--- src/rtl/two_bit_adder.sv ---
// Registered ripple-carry adder with carry-in: {carry,sum} = a + b + cin, one cycle latency.
// Results only load on in_valid cycles, so idle-cycle inputs (even X/Z) never reach the outputs.

module two_bit_adder_fa (
  input  logic a,
  input  logic b,
  input  logic cin,
  output logic s,
  output logic cout
);

  assign s    = a ^ b ^ cin;
  assign cout = (a & b) | (cin & (a ^ b));

endmodule

module two_bit_adder #(
  parameter int WIDTH = 2
) (
  input  logic             clk,
  input  logic             rst_n,
  input  logic             in_valid,
  input  logic [WIDTH-1:0] a,
  input  logic [WIDTH-1:0] b,
  input  logic             cin,
  output logic [WIDTH-1:0] sum,
  output logic             carry,
  output logic             out_valid
);

  logic [WIDTH:0]   c;
  logic [WIDTH-1:0] s;

  assign c[0] = cin;

  for (genvar i = 0; i < WIDTH; i++) begin : g_ripple
    two_bit_adder_fa u_fa (
      .a    (a[i]),
      .b    (b[i]),
      .cin  (c[i]),
      .s    (s[i]),
      .cout (c[i+1])
    );
  end

  // sum/carry hold across idle cycles; out_valid marks only the cycle after an in_valid edge
  always_ff @(posedge clk or negedge rst_n) begin
    if (!rst_n) begin
      sum       <= '0;
      carry     <= 1'b0;
      out_valid <= 1'b0;
    end else begin
      out_valid <= in_valid;
      if (in_valid) begin
        sum   <= s;
        carry <= c[WIDTH];
      end
    end
  end

endmodule

--- config.mk ---
export PLATFORM = ihp-sg13g2
export DESIGN_NAME = two_bit_adder
export DESIGN_NICKNAME = d
export VERILOG_FILES = /design/src/rtl/two_bit_adder.sv
export SDC_FILE = /design/constraint.sdc
export NUM_CORES = 1
export LEC_CHECK = 0
export BUFFER_PORTS_ARGS = -buffer_cell sg13g2_buf_4
export CORE_AREA = 20 20 83 86
export DETAILED_ROUTE_END_ITERATION = 7
export DIE_AREA = 0 0 103 106
export GPL_ROUTABILITY_DRIVEN = 0
export GPL_TIMING_DRIVEN = 0
export PLACE_DENSITY = 0.3
export SLEW_MARGIN = 30
export SYNTH_ARGS = -nofsm -noshare
export SYNTH_HDL_FRONTEND = slang
export SYNTH_SLANG_ARGS = --single-unit
--- constraint.sdc ---
create_clock -name clk -period 1.4 [get_ports clk]
set_clock_uncertainty 0.2 [all_clocks]
set_input_delay 0.14 -clock clk [delete_from_list [all_inputs] [get_ports clk]]
set_output_delay 0.14 -clock clk [all_outputs]
set_load 0.05 [all_outputs]
--- ihp-sg13g2_excerpts/config.mk ---
# From ihp-sg13g2/config.mk (excerpt)
# A value set with ?= is a default, which the design's own settings replace.
export DONT_USE_CELLS += \
sg13g2_lgcp_1 \
sg13g2_sighold \
sg13g2_slgcp_1 \
sg13g2_dfrbp_2
export MIN_ROUTING_LAYER    ?= Metal2
export MAX_ROUTING_LAYER    ?= Metal5
--- ihp-sg13g2_excerpts/tech.lef ---
# From ihp-sg13g2/lef/sg13g2_tech.lef (excerpt)
LAYER Metal1
  TYPE ROUTING ;
  DIRECTION HORIZONTAL ;
  PITCH 0.42 ;
  WIDTH 0.16 ;
END Metal1
LAYER Metal2
  TYPE ROUTING ;
  DIRECTION VERTICAL ;
  PITCH 0.48 ;
  WIDTH 0.20 ;
END Metal2
LAYER Metal3
  TYPE ROUTING ;
  DIRECTION HORIZONTAL ;
  PITCH 0.42 ;
  WIDTH 0.20 ;
END Metal3
LAYER Metal4
  TYPE ROUTING ;
  DIRECTION VERTICAL ;
  PITCH 0.48 ;
  WIDTH 0.20 ;
END Metal4
LAYER Metal5
  TYPE ROUTING ;
  DIRECTION HORIZONTAL ;
  PITCH 0.42 ;
  WIDTH 0.20 ;
END Metal5
# From ihp-sg13g2/lef/sg13g2_stdcell.lef (excerpt)
SITE CoreSite
  CLASS CORE ;
  SIZE 0.48 BY 3.78 ;
END CoreSite
--- ihp-sg13g2_excerpts/setRC.tcl ---
# From ihp-sg13g2/setRC.tcl (excerpt)
# Resistance in kohm and capacitance in pF, per um of wire. Final timing uses extracted values instead.
set_layer_rc -layer Metal2 -resistance 2.53519E-03 -capacitance 1.69121E-04
set_layer_rc -layer Metal3 -resistance 1.54329E-03 -capacitance 1.82832E-04
set_layer_rc -layer Metal4 -resistance 6.31424E-04 -capacitance 1.66454E-04
set_layer_rc -layer Metal5 -resistance 6.84051E-04 -capacitance 8.57431E-05
set_wire_rc -signal -resistance 2.07259E-03 -capacitance 1.73072E-04
set_wire_rc -clock -resistance 2.48603E-03 -capacitance 1.44812E-04
--- ihp-sg13g2_excerpts/cells.lib ---
/* An excerpt, not the whole library; the values are those that the flow read. It holds, for a
   selection of cell families, the type with the most total area after synthesis of run 1. Some
   cells of the worst setup path after synthesis of run 1 are included. Delay tables are given for
   some arcs of that path, cut to the rows and columns near its slews and loads. Other cells,
   attributes and tables are omitted. */
/* ihp-sg13g2/lib/sg13g2_stdcell_typ_1p20V_25C.lib */
library (sg13g2_stdcell_typ_1p20V_25C) {
  delay_model : table_lookup;
  capacitive_load_unit (1,pf);
  leakage_power_unit : "1pW";
  time_unit : "1ns";
  voltage_unit : "1V";
  nom_temperature : 25;
  nom_voltage : 1.2;
  operating_conditions (sg13g2_stdcell_typ_1p20V_25C) {
    process : 1;
    temperature : 25;
    voltage : 1.2;
  }
  lu_table_template (TIMING_DELAY_7x7ds1) {
    variable_1 : input_net_transition;
    variable_2 : total_output_net_capacitance;
  }
  cell (sg13g2_dfrbpq_1) {
    area : 48.9888;
    cell_leakage_power : 510.516;
    pin (Q) {
      direction : "output";
      function : "IQ";
      timing () {
        related_pin : "CLK";
        timing_sense : non_unate;
        timing_type : rising_edge;
        cell_fall (TIMING_DELAY_7x7ds1) {
          index_1 ("0.0186, 0.0966");
          index_2 ("0.0234, 0.039, 0.0648");
          values ( \
            "0.209118, 0.243731, 0.300859", \
            "0.246853, 0.281603, 0.338701" \
          );
        }
      }
    }
    pin (CLK) {
      direction : "input";
      capacitance : 0.00276968;
    }
    pin (D) {
      direction : "input";
      capacitance : 0.00141962;
    }
    pin (RESET_B) {
      direction : "input";
      capacitance : 0.00508666;
    }
    ff (IQ,IQN) {
      clear : "RESET_B'";
      clocked_on : "CLK";
      next_state : "D";
    }
  }
  cell (sg13g2_mux2_1) {
    area : 18.144;
    cell_leakage_power : 246.339;
    pin (X) {
      direction : "output";
      function : "(!S*A0)+(S*A1)";
    }
    pin (A0) {
      direction : "input";
      capacitance : 0.00278055;
    }
    pin (A1) {
      direction : "input";
      capacitance : 0.00288461;
    }
    pin (S) {
      direction : "input";
      capacitance : 0.00505031;
    }
  }
  cell (sg13g2_nand2_1) {
    area : 7.2576;
    cell_leakage_power : 81.2456;
    pin (Y) {
      direction : "output";
      function : "!(A*B)";
    }
    pin (A) {
      direction : "input";
      capacitance : 0.00288593;
    }
    pin (B) {
      direction : "input";
      capacitance : 0.00297812;
    }
  }
  cell (sg13g2_nor2b_1) {
    area : 9.072;
    pin (Y) {
      direction : "output";
      function : "!(A+!B_N)";
      timing () {
        related_pin : "B_N";
        timing_sense : positive_unate;
        timing_type : combinational;
        cell_fall (TIMING_DELAY_7x7ds1) {
          index_1 ("0.0186, 0.0966, 0.174");
          index_2 ("0.001, 0.0234");
          values ( \
            "0.0589287, 0.112919", \
            "0.0923238, 0.147495", \
            "0.113054, 0.169206" \
          );
        }
      }
    }
    pin (A) {
      direction : "input";
      capacitance : 0.00292348;
    }
    pin (B_N) {
      direction : "input";
      capacitance : 0.00226593;
    }
  }
  cell (sg13g2_or3_1) {
    area : 12.7008;
    pin (X) {
      direction : "output";
      function : "(A+B+C)";
      timing () {
        related_pin : "A";
        timing_sense : positive_unate;
        timing_type : combinational;
        cell_fall (TIMING_DELAY_7x7ds1) {
          index_1 ("0.0186, 0.0966");
          index_2 ("0.001, 0.0234");
          values ( \
            "0.132965, 0.207909", \
            "0.159973, 0.235072" \
          );
        }
      }
    }
    pin (A) {
      direction : "input";
      capacitance : 0.00259423;
    }
    pin (B) {
      direction : "input";
      capacitance : 0.00252763;
    }
    pin (C) {
      direction : "input";
      capacitance : 0.00240308;
    }
  }
  cell (sg13g2_xnor2_1) {
    area : 14.5152;
    cell_leakage_power : 194.767;
    pin (Y) {
      direction : "output";
      function : "!(A^B)";
    }
    pin (A) {
      direction : "input";
      capacitance : 0.00562179;
    }
    pin (B) {
      direction : "input";
      capacitance : 0.00508831;
    }
  }
}
The excerpt's cells in the synthesized netlist of run 1
Instances and area
  dfrbpq_1: number 4, area of all instances 196.0 µm²
  nand2_1: number 4, area of all instances 29.0 µm²
  xnor2_1: number 2, area of all instances 29.0 µm²
  mux2_1: number 1, area of all instances 18.1 µm²
  or3_1: number 1, area of all instances 12.7 µm²
  nor2b_1: number 1, area of all instances 9.1 µm²
  other types (10): number 10, area of all instances 103.4 µm²
  total: number 23, area of all instances 397.3 µm²

Cell delays on the worst setup path before layout of run 1
Ideal clock, no wire load.
Launch
  path kind: reg-to-reg
  clock arrival at the launching flip-flop: 0.0000 ns
Arc by arc
  dfrbpq_1: pins CLK->Q, transitions rise->fall, slew at the input 0.0000 ns, fanout 2, output load 0.0522 pF, cell delay 0.2640 ns, output arrival 0.2640 ns
  nor2b_1: pins B_N->Y, transitions fall->fall, slew at the input 0.1645 ns, fanout 1, output load 0.0026 pF, cell delay 0.1145 ns, output arrival 0.3785 ns
  or3_1: pins A->X, transitions fall->fall, slew at the input 0.0269 ns, fanout 1, output load 0.0014 pF, cell delay 0.1373 ns, output arrival 0.5158 ns
End of the path
  arrival time: 0.5158 ns
  required time: 1.0788 ns
  slack: 0.5630 ns

==> metrics.txt, run 1 <==
H-Tree Level Count=1; DRC Markers=0; synthesized area=397 um^2; critical-path cell list=dlygate4sd3_1, buf_4, inv_1, nor4_1, or3_1; largest stage delay on the critical path=roughly 350 ps; DRT Wirelength=about 950 um; die area=about 11,000 um^2; vias per cell=about 5.5; Root Driver=buf_2; TritonCTS clock tree=done; clk slew on worst S/H paths=30 ps; IO buf count=11; final setup margin=between 300 and 400 ps; Routed Antenna Nets=0; Max Slew Vio Count=0; clock sinks=4; clk buf depth=2; worst hold slack=19.4 ps; highest metal layer with signal wires=Metal3; Final min period=about 1100 ps; Distinct cells, synth=16; Critical Path RT=about 1200 ps; setup TNS=0 ps; MaxCap Viol Count=0; n_diodes=0; Metal2 wire length=about 310 um; syn_nets=31; Row Count=16; P per Cell Area=between 500 and 600 nW/um^2; Yosys warning count=1; Rel. slew slack=94.6%; Post CTS Setup Buffer Count=0; CP Buf/Inv Count=3; chip height=between 100 and 150 um; capturing point of the worst reg2reg path=sum[1]$_DFFE_PN0P_; dpl ws=slightly below 500 ps; Crit. End Element=register; Top delay family on crit path=buffers and inverters; tapcell count=0; sequential cell area fraction in the yosys report=around half; top achievable clock speed=just over 900 MHz; largest net degree at the start of global routing=9; Leakage=approximately 0.20 uW; commonest cells after routing, fill and taps aside=11 x buf_4, 4 x nand2_1, 4 x dfrbpq_1; Hold Path Class=in2reg; setup violators final=0; Ports=12; status=finished, final reports clean; Yosys reg bits=4; Worst IR Drop VDD=around 0.64 mV; Synth Instances=23; Critical Path Fanout Max=8; reg2reg start=sum[1]$_DFFE_PN0P_; DP HPWL=804 um; R2R cell count=2; initial antenna violation count=0; total gr overflow=0; most common cell after layout, fill and taps aside=buf_4; Syn Area/Cell=approximately 17 um^2; Hold Path Sink=carry$_DFFE_PN0P_; Setup CP Type=in2reg; first-pass GRT wire length=~1.4 mm; routed wl Metal4=0 um; Tcrit/Tclk final=between 70 and 80%; Wirelength per Cell=roughly 24 um; Worst Setup SP=in_valid; final hold vios=0; drt pass-1 iters=2; vias in the first global route=248; Vias=~220; Slew @ Worst Pin=roughly 130 ps; Syn-to-layout area delta=55.3%; Starting DRT DRC Count=18; initial core utilization=between 10% and 20%; Core ar.=3770 um^2; Setup crit start kind=input pin; die width=103 um; worst hold start=a[1]; Worst Path Arrival=920 ps; clock latency at the later pin of the worst-skew pair=~140 ps; r2r setup slk=a little under 700 ps; TritonCTS Buffers=3; Global Route Usage Sum=1.37%; share of post-route cells with drive strength above 1=35.9%; hold path depth=3; Metal3 WL post-DR=~640 um; # fillers=about 280; post-layout net count=between 40 and 50; max-fanout violation count=0; RSZ-0062 raised after global routing=false; Crit-path slowest cell=dlygate4sd3_1
## worst min-delay path, stage by stage
cell      delay [ps]
buf_4             60
nand3_1           40
nand3b_1          70
## logic make-up after synthesis
kind of cell / after synthesis / synth area share, %
compound gates: 3 / 7.30
mux: 1 / 4.57
simple gates: 11 / 26.5
flops: 4 / 49.3
xor+xnor: 3 / 11.0
buf+inv: 1 / 1.37
## flip-flops by register name, summed over array words and instances, names as in the netlist
register,count
out_valid,1
sum,2
carry,1
## report_power, final
part	switching [uW]	internal [uW]
clock	30.3	41.8
sequential	5.15	171
combinational	44.5	40.4
total	80.0	253
## per-stage QoR
step           area, um^2  utilization (%)  instances  power, uW
6_report              617             16.3         39        333
5_1_grt               617             16.3         39        348
4_1_cts               617             16.3         39        336
3_5_place_dp          557             14.8         34        261
3_3_place_gp          557             14.8         34        259
2_1_floorplan         397                -         23        220
## area by class of cell
cell class / instances / area, um^2 / area share (%)
timing repair buffer: 13 / 192 / 31.2
clock buffer: 3 / 27.2 / 4.41
multi-input combinational: 18 / 196 / 31.8
sequential: 4 / 196 / 31.8
inverter: 1 / 5.44 / 0.882
## metal layers
| metal | GRT usage, % | up-vias |
|---|---|---|
| Metal5 | 0 | - |
| Metal4 | 0 | 0 |
| Metal3 | 3.09 | 0 |
| Metal2 | 2.21 | 100 |
| Metal1 | - | 116 |
## Yosys cell counts, drive strengths merged
cell	number	area share, %
a21oi	1	2.3
a22oi	1	2.7
and4	1	3.7
dfrbpq	4	49
inv	1	1.4
mux2	1	4.6
nand2	4	7.3
nand3	1	2.3
nand3b	1	3.2
nor2	1	1.8
nor2b	1	2.3
nor4	1	2.7
o21ai	1	2.3
or3	1	3.2
xnor2	2	7.3
xor2	1	3.7
## how the worst max path moves through the flow
stage               depth (start not counted)                  to  slack (ps)
finish                                      5  sum[1]$_DFFE_PN0P_         300
global route                                5  sum[1]$_DFFE_PN0P_         280
CTS                                         5  sum[1]$_DFFE_PN0P_         310
detailed placement                          4  sum[1]$_DFFE_PN0P_         490
global placement                            4  sum[1]$_DFFE_PN0P_         510
floorplan                                   2  sum[1]$_DFFE_PN0P_         560
## repair_timing
item,4_1_cts,5_1_grt
hold endpoints to repair,5,0
resized for setup,0,0
hold buffers,2,0
setup endpoints to repair,0,0
Power figures use the tool's default switching activity.
==> run 2, diff against run 1 <==
==> constraint.sdc (replaced) <==
create_clock -name clk -period 0.9 [get_ports clk]
set_clock_uncertainty 0.2 [all_clocks]
set_input_delay 0.09 -clock clk [delete_from_list [all_inputs] [get_ports clk]]
set_output_delay 0.09 -clock clk [all_outputs]
set_load 0.05 [all_outputs]
==> run 2 against run 1 <==
Effect of this change:
- global-route usage hardly changed
- sequential power is 56% higher
- total power is 56% higher
- via count is 1.4% higher
- sequential share of layout area is 0.82 points lower
- hold slack worse by 150 ps
- the flow now finishes with violations (negative hold slack)
- first-iteration DRC count is 5.6% higher
- clock power is 55% higher
==> metrics.txt, run 2 (synthesis gave the netlist of run 1 again) <==
reg2reg start=sum[1]$_DFFE_PN0P_; Top delay family on crit path=buffers and inverters; Crit. End Element=register; Final min period=around 840 ps; hold buffer count at cts=3 (+1); clock sinks=4 (unchanged); Register Area=196 um^2 (unchanged); worst hold start=in_valid; Leakage=0.199 uW (-0.59%); vias per cell=5.48 (-1.1%); Rel. slew slack=94.6% (about the same); R2R cell count=2 (unchanged); TritonCTS Buffers=3 (unchanged); Metal2 wire length=320 um (+3.2%); Post CTS Setup Buffer Count=0 (unchanged); largest net degree at the start of global routing=9 (unchanged); setup violators final=0 (unchanged); post-layout net count=50 (+2.0%); r2r setup slk=180 ps (-500 ps); Routed Antenna Nets=0 (unchanged); Hold Path Sink=out_valid$_DFF_PN0_; n_diodes=0 (unchanged); area occupied by multi-input gates=196 um^2 (unchanged); number of flip-flops under the largest register name=2 (unchanged); Hold Path Class=in2reg; DP HPWL=804 um (unchanged); largest reg by FF count=sum; Tcrit/Tclk final=93.5%; post-cts repair resize count=0 (unchanged); RSZ-0062 raised after global routing=false; Setup crit start kind=input pin; Critical Path RT=710 ps (-510 ps); IO buf count=11 (unchanged); DRT Wirelength=964 um (+1.4%); Metal3 WL post-DR=644 um (+0.63%); die area=10,900 um^2 (unchanged); capturing point of the worst reg2reg path=sum[1]$_DFFE_PN0P_; hold path depth=1 (-2); Wirelength per Cell=24.1 um (-1.2%); vias in the first global route=259 (+4.4%); Max Slew Vio Count=0 (unchanged); most common cell after layout, fill and taps aside=buf_4; share of post-route cells with drive strength above 1=35.0% (-0.90 points); initial antenna violation count=0 (unchanged); final hold vios=2 (+2); Syn-to-layout area delta=59.4%; Root Driver=buf_2; drt pass-1 iters=2 (unchanged); biggest regs=sum: 2 flops, carry: 1 flops, out_valid: 1 flops; Row Count=16 (unchanged); TritonCTS clock tree=done; chip height=106 um (unchanged); die width=103 um (unchanged); MaxCap Viol Count=0 (unchanged); H-Tree Level Count=1 (unchanged); status=finished, violations left; setup TNS=0 ps (unchanged); initial core utilization=10.5% (unchanged); Ports=12 (unchanged); clk slew on worst S/H paths=30 ps (about the same); Critical Path Fanout Max=3 (-5); top achievable clock speed=about 1200 MHz; clk buf depth=2 (unchanged); CP Buf/Inv Count=2 (-1); Setup CP Type=in2reg; commonest cells after routing, fill and taps aside=11 x buf_4, 4 x nand2_1, 4 x dfrbpq_1; Slew @ Worst Pin=134 ps (+0.0923 ps); failing checks=negative hold slack; Global Route Usage Sum=1.40% (+0.029 points); total gr overflow=0 (unchanged); worst hold slack=-131 ps (-150 ps); # fillers=282 (+0.36%); Crit-path slowest cell=dlygate4sd3_1; largest stage delay on the critical path=370 ps (+20 ps); routed wl Metal4=0 um (unchanged); Worst Path Arrival=660 ps (-260 ps); clock latency at the later pin of the worst-skew pair=140 ps (about the same); DRC Markers=0 (unchanged); Starting DRT DRC Count=19 (+1); max-fanout violation count=0 (unchanged); P per Cell Area=822 nW/um^2 (+52%); Vias=219 (+1.4%); critical-path cell list=buf_4, dlygate4sd3_1, nand3_1, nand3b_1; tapcell count=0 (unchanged); Worst IR Drop VDD=1.61 mV (+150%); Core ar.=3770 um^2 (unchanged); first-pass GRT wire length=1.48 mm (+2.5%)
## run 2: changes by cell type in the layout (fill, tap and decap cells not counted)
cell	before	now
dlygate4sd3_1	2	3
## run 2: through the flow
step | area (um^2) | total power (uW) | util, % | setup slack, ps | instances
after floorplan | 397 | 342 | - | 63.0 | 23
after global placement | 557 | 403 | 14.8 | 57.8 | 34
after detailed placement | 557 | 406 | 14.8 | 39.3 | 34
after CTS | 633 | 525 | 16.8 | 63.4 | 40
after global routing | 633 | 543 | 16.8 | 49.4 | 40
final | 633 | 520 | 16.8 | 58.4 | 40
## run 2: layout make-up
cell class | instances | area share (%)
timing repair buffer | 14 | 33.0
sequential | 4 | 30.9
multi-input combinational | 18 | 30.9
clock buffer | 3 | 4.30
inverter | 1 | 0.860
## run 2: per-layer routing
metal   up-vias  track usage [%]  share of wire [%]
Metal1      118                -                  -
Metal2      101             2.25                 33
Metal3        0             3.16                 67
Metal4        0                0                  0
Metal5        -                0                  0
## run 2: report_power, final
group          internal, uW  total, uW  switching (uW)
combinational          65.1        134            69.2
sequential              266        274            8.01
clock                  65.0        112            47.2
total                   396        520             124
## run 2: worst max path at each step
stage | start | to | slack (ps) | cells after the start
detailed placement | a[0] | sum[1]$_DFFE_PN0P_ | 40 | 4
floorplan | sum[1]$_DFFE_PN0P_ | sum[1]$_DFFE_PN0P_ | 60 | 2
global placement | a[0] | sum[1]$_DFFE_PN0P_ | 60 | 4
global route | b[1] | carry$_DFFE_PN0P_ | 50 | 4
finish | b[1] | carry$_DFFE_PN0P_ | 60 | 4
CTS | b[1] | carry$_DFFE_PN0P_ | 60 | 4
==> run 3, diff against run 2 <==
--- a/config.mk
+++ b/config.mk
@@ -11,6 +11,7 @@
 export DIE_AREA = 0 0 103 106
 export GPL_ROUTABILITY_DRIVEN = 0
 export GPL_TIMING_DRIVEN = 0
+export HOLD_SLACK_MARGIN = 0.03
 export PLACE_DENSITY = 0.3
 export SLEW_MARGIN = 30
 export SYNTH_ARGS = -nofsm -noshare
==> run 3 against run 2 <==
Effect of this change:
- the flow still finishes with violations (negative hold slack)
- worst setup slack barely moved
- critical path depth unchanged
- via count grew 1.8%
- count of clock-buffer cells in the layout did not move
- combinational power is essentially flat
- critical endpoint unchanged
- largest power group unchanged
- highest routed layer unchanged
==> metrics.txt, run 3 (synthesis gave the netlist of run 1 again) <==
status=finished, violations left; failing checks=negative hold slack; total gr overflow=0 (unchanged); top achievable clock speed=1190 MHz (about the same); R2R cell count=2 (unchanged); Crit. End Element=register; TritonCTS clock tree=done; vias in the first global route=259 (unchanged); clk slew on worst S/H paths=30 ps (about the same); DRT Wirelength=964 um (unchanged); worst hold start=in_valid; Setup CP Type=in2reg; post-layout net count=50 (unchanged); Routed Antenna Nets=0 (unchanged); MaxCap Viol Count=0 (unchanged); Global Route Usage Sum=1.40% (unchanged); setup violators final=0 (unchanged); P per Cell Area=822 nW/um^2 (about the same); Hold Path Class=in2reg; Slew @ Worst Pin=135 ps (+0.0393 ps); commonest cells after routing, fill and taps aside=11 x buf_4, 4 x nand2_1, 4 x dfrbpq_1; Vias=223 (+1.8%); DRC Markers=0 (unchanged); clock sinks=4 (unchanged); Worst Setup SP=b[1]; Leakage=0.199 uW (unchanged); initial antenna violation count=0 (unchanged); setup TNS=0 ps (unchanged); H-Tree Level Count=1 (unchanged); Critical Path RT=710 ps (about the same); DP HPWL=804 um (unchanged); final hold vios=2 (unchanged); largest net degree at the start of global routing=9 (unchanged); share of post-route cells with drive strength above 1=35.0% (unchanged); hold buffer count at cts=3 (unchanged); clk buf depth=2 (unchanged); largest reg by FF count=sum; max-fanout violation count=0 (unchanged); chip height=106 um (unchanged); RSZ-0062 raised after global routing=false; die area=10,900 um^2 (unchanged); Critical Path Fanout Max=3 (unchanged); crit path to=carry$_DFFE_PN0P_; Core ar.=3770 um^2 (unchanged); vias per cell=5.58 (+1.8%); post-route design area=633 um^2 (unchanged); die width=103 um (unchanged); biggest regs=sum: 2 flops, carry: 1 flops, out_valid: 1 flops; Root Driver=buf_2; drt pass-1 iters=2 (unchanged); Starting DRT DRC Count=13 (-6); Max Slew Vio Count=0 (unchanged); tapcell count=0 (unchanged); Final min period=842 ps (-0.0139 ps); most common cell after layout, fill and taps aside=buf_4; Row Count=16 (unchanged); TritonCTS Buffers=3 (unchanged); n_diodes=0 (unchanged); capturing point of the worst reg2reg path=sum[1]$_DFFE_PN0P_; Wirelength per Cell=24.1 um (unchanged); IO buf count=11 (unchanged); post-cts repair resize count=0 (unchanged); Ports=12 (unchanged); worst hold slack=-131 ps (-0.173 ps); reg2reg start=sum[1]$_DFFE_PN0P_; Setup crit start kind=input pin; first-pass GRT wire length=1.48 mm (unchanged); r2r setup slk=180 ps (about the same); DP Area=557 um^2 (unchanged); Worst IR Drop VDD=1.62 mV (+0.37%); Tcrit/Tclk final=93.5% (about the same); Rel. slew slack=94.6% (about the same); number of flip-flops under the largest register name=2 (unchanged); initial core utilization=10.5% (unchanged); clock latency at the later pin of the worst-skew pair=140 ps (about the same); Worst Path Arrival=660 ps (about the same); Syn-to-layout area delta=59.4% (unchanged)
==> run 3: report_power, final <==
group | internal, uW | total, uW | switching (uW)
Sequential | 266 | 274 | 7.91
Clock | 65.0 | 113 | 47.3
Combinational | 65.1 | 134 | 69.3
==> run 3: routing by layer <==
metal / vias to the layer above / routed length (um) / track usage (%)
Metal1: 118 / - / -
Metal3: 0 / 649 / 3.16
Metal4: 0 / 0 / 0
Metal2: 105 / 315 / 2.25
Metal5: - / 0 / 0
==> run 3: worst min path at each step <==
stage / to / slack [ps] / cells past startpoint
3_3_place_gp: out_valid$_DFF_PN0_ / 9 / 1
6_report: out_valid$_DFF_PN0_ / -130 / 1
4_1_cts: out_valid$_DFF_PN0_ / -130 / 1
3_5_place_dp: out_valid$_DFF_PN0_ / 10 / 1
5_1_grt: out_valid$_DFF_PN0_ / -140 / 1
2_1_floorplan: out_valid$_DFF_PN0_ / -80 / 0
==> run 3: worst max-delay path, cell delays in order <==
cell and delay [ps]:
buf_4 60, dlygate4sd3_1 370, nand3_1 50, nand3b_1 80
==> run 3: area by class of cell <==
| class | instances | area, um^2 |
|---|---|---|
| fillers | 282 | 3140 |
| flip-flops and latches | 4 | 196 |
| clock buffers | 3 | 27.2 |
| repair buffers | 14 | 209 |
| inverters | 1 | 5.44 |
| multi-input cells | 18 | 196 |
==> run 3: what timing repair did <==
| item | CTS | global route |
|---|---|---|
| hold endpoints to repair | 7 | 3 |
| endpoints found under the setup margin | 0 | 0 |
| setup buffers | 0 | 0 |
==> run 3: per-stage QoR <==
step | instances | total power [uW] | hold slack (ps) | worst slack, ps | utilization (%)
after detailed placement | 34 | 406 | 13.5 | 39.3 | 14.8
final | 40 | 520 | -131 | 58.4 | 16.8
after global routing | 40 | 543 | -137 | 49.4 | 16.8
after floorplan | 23 | 342 | -77.8 | 63.0 | -
after global placement | 34 | 403 | 8.92 | 57.8 | 14.8
after CTS | 40 | 525 | -131 | 63.4 | 16.8
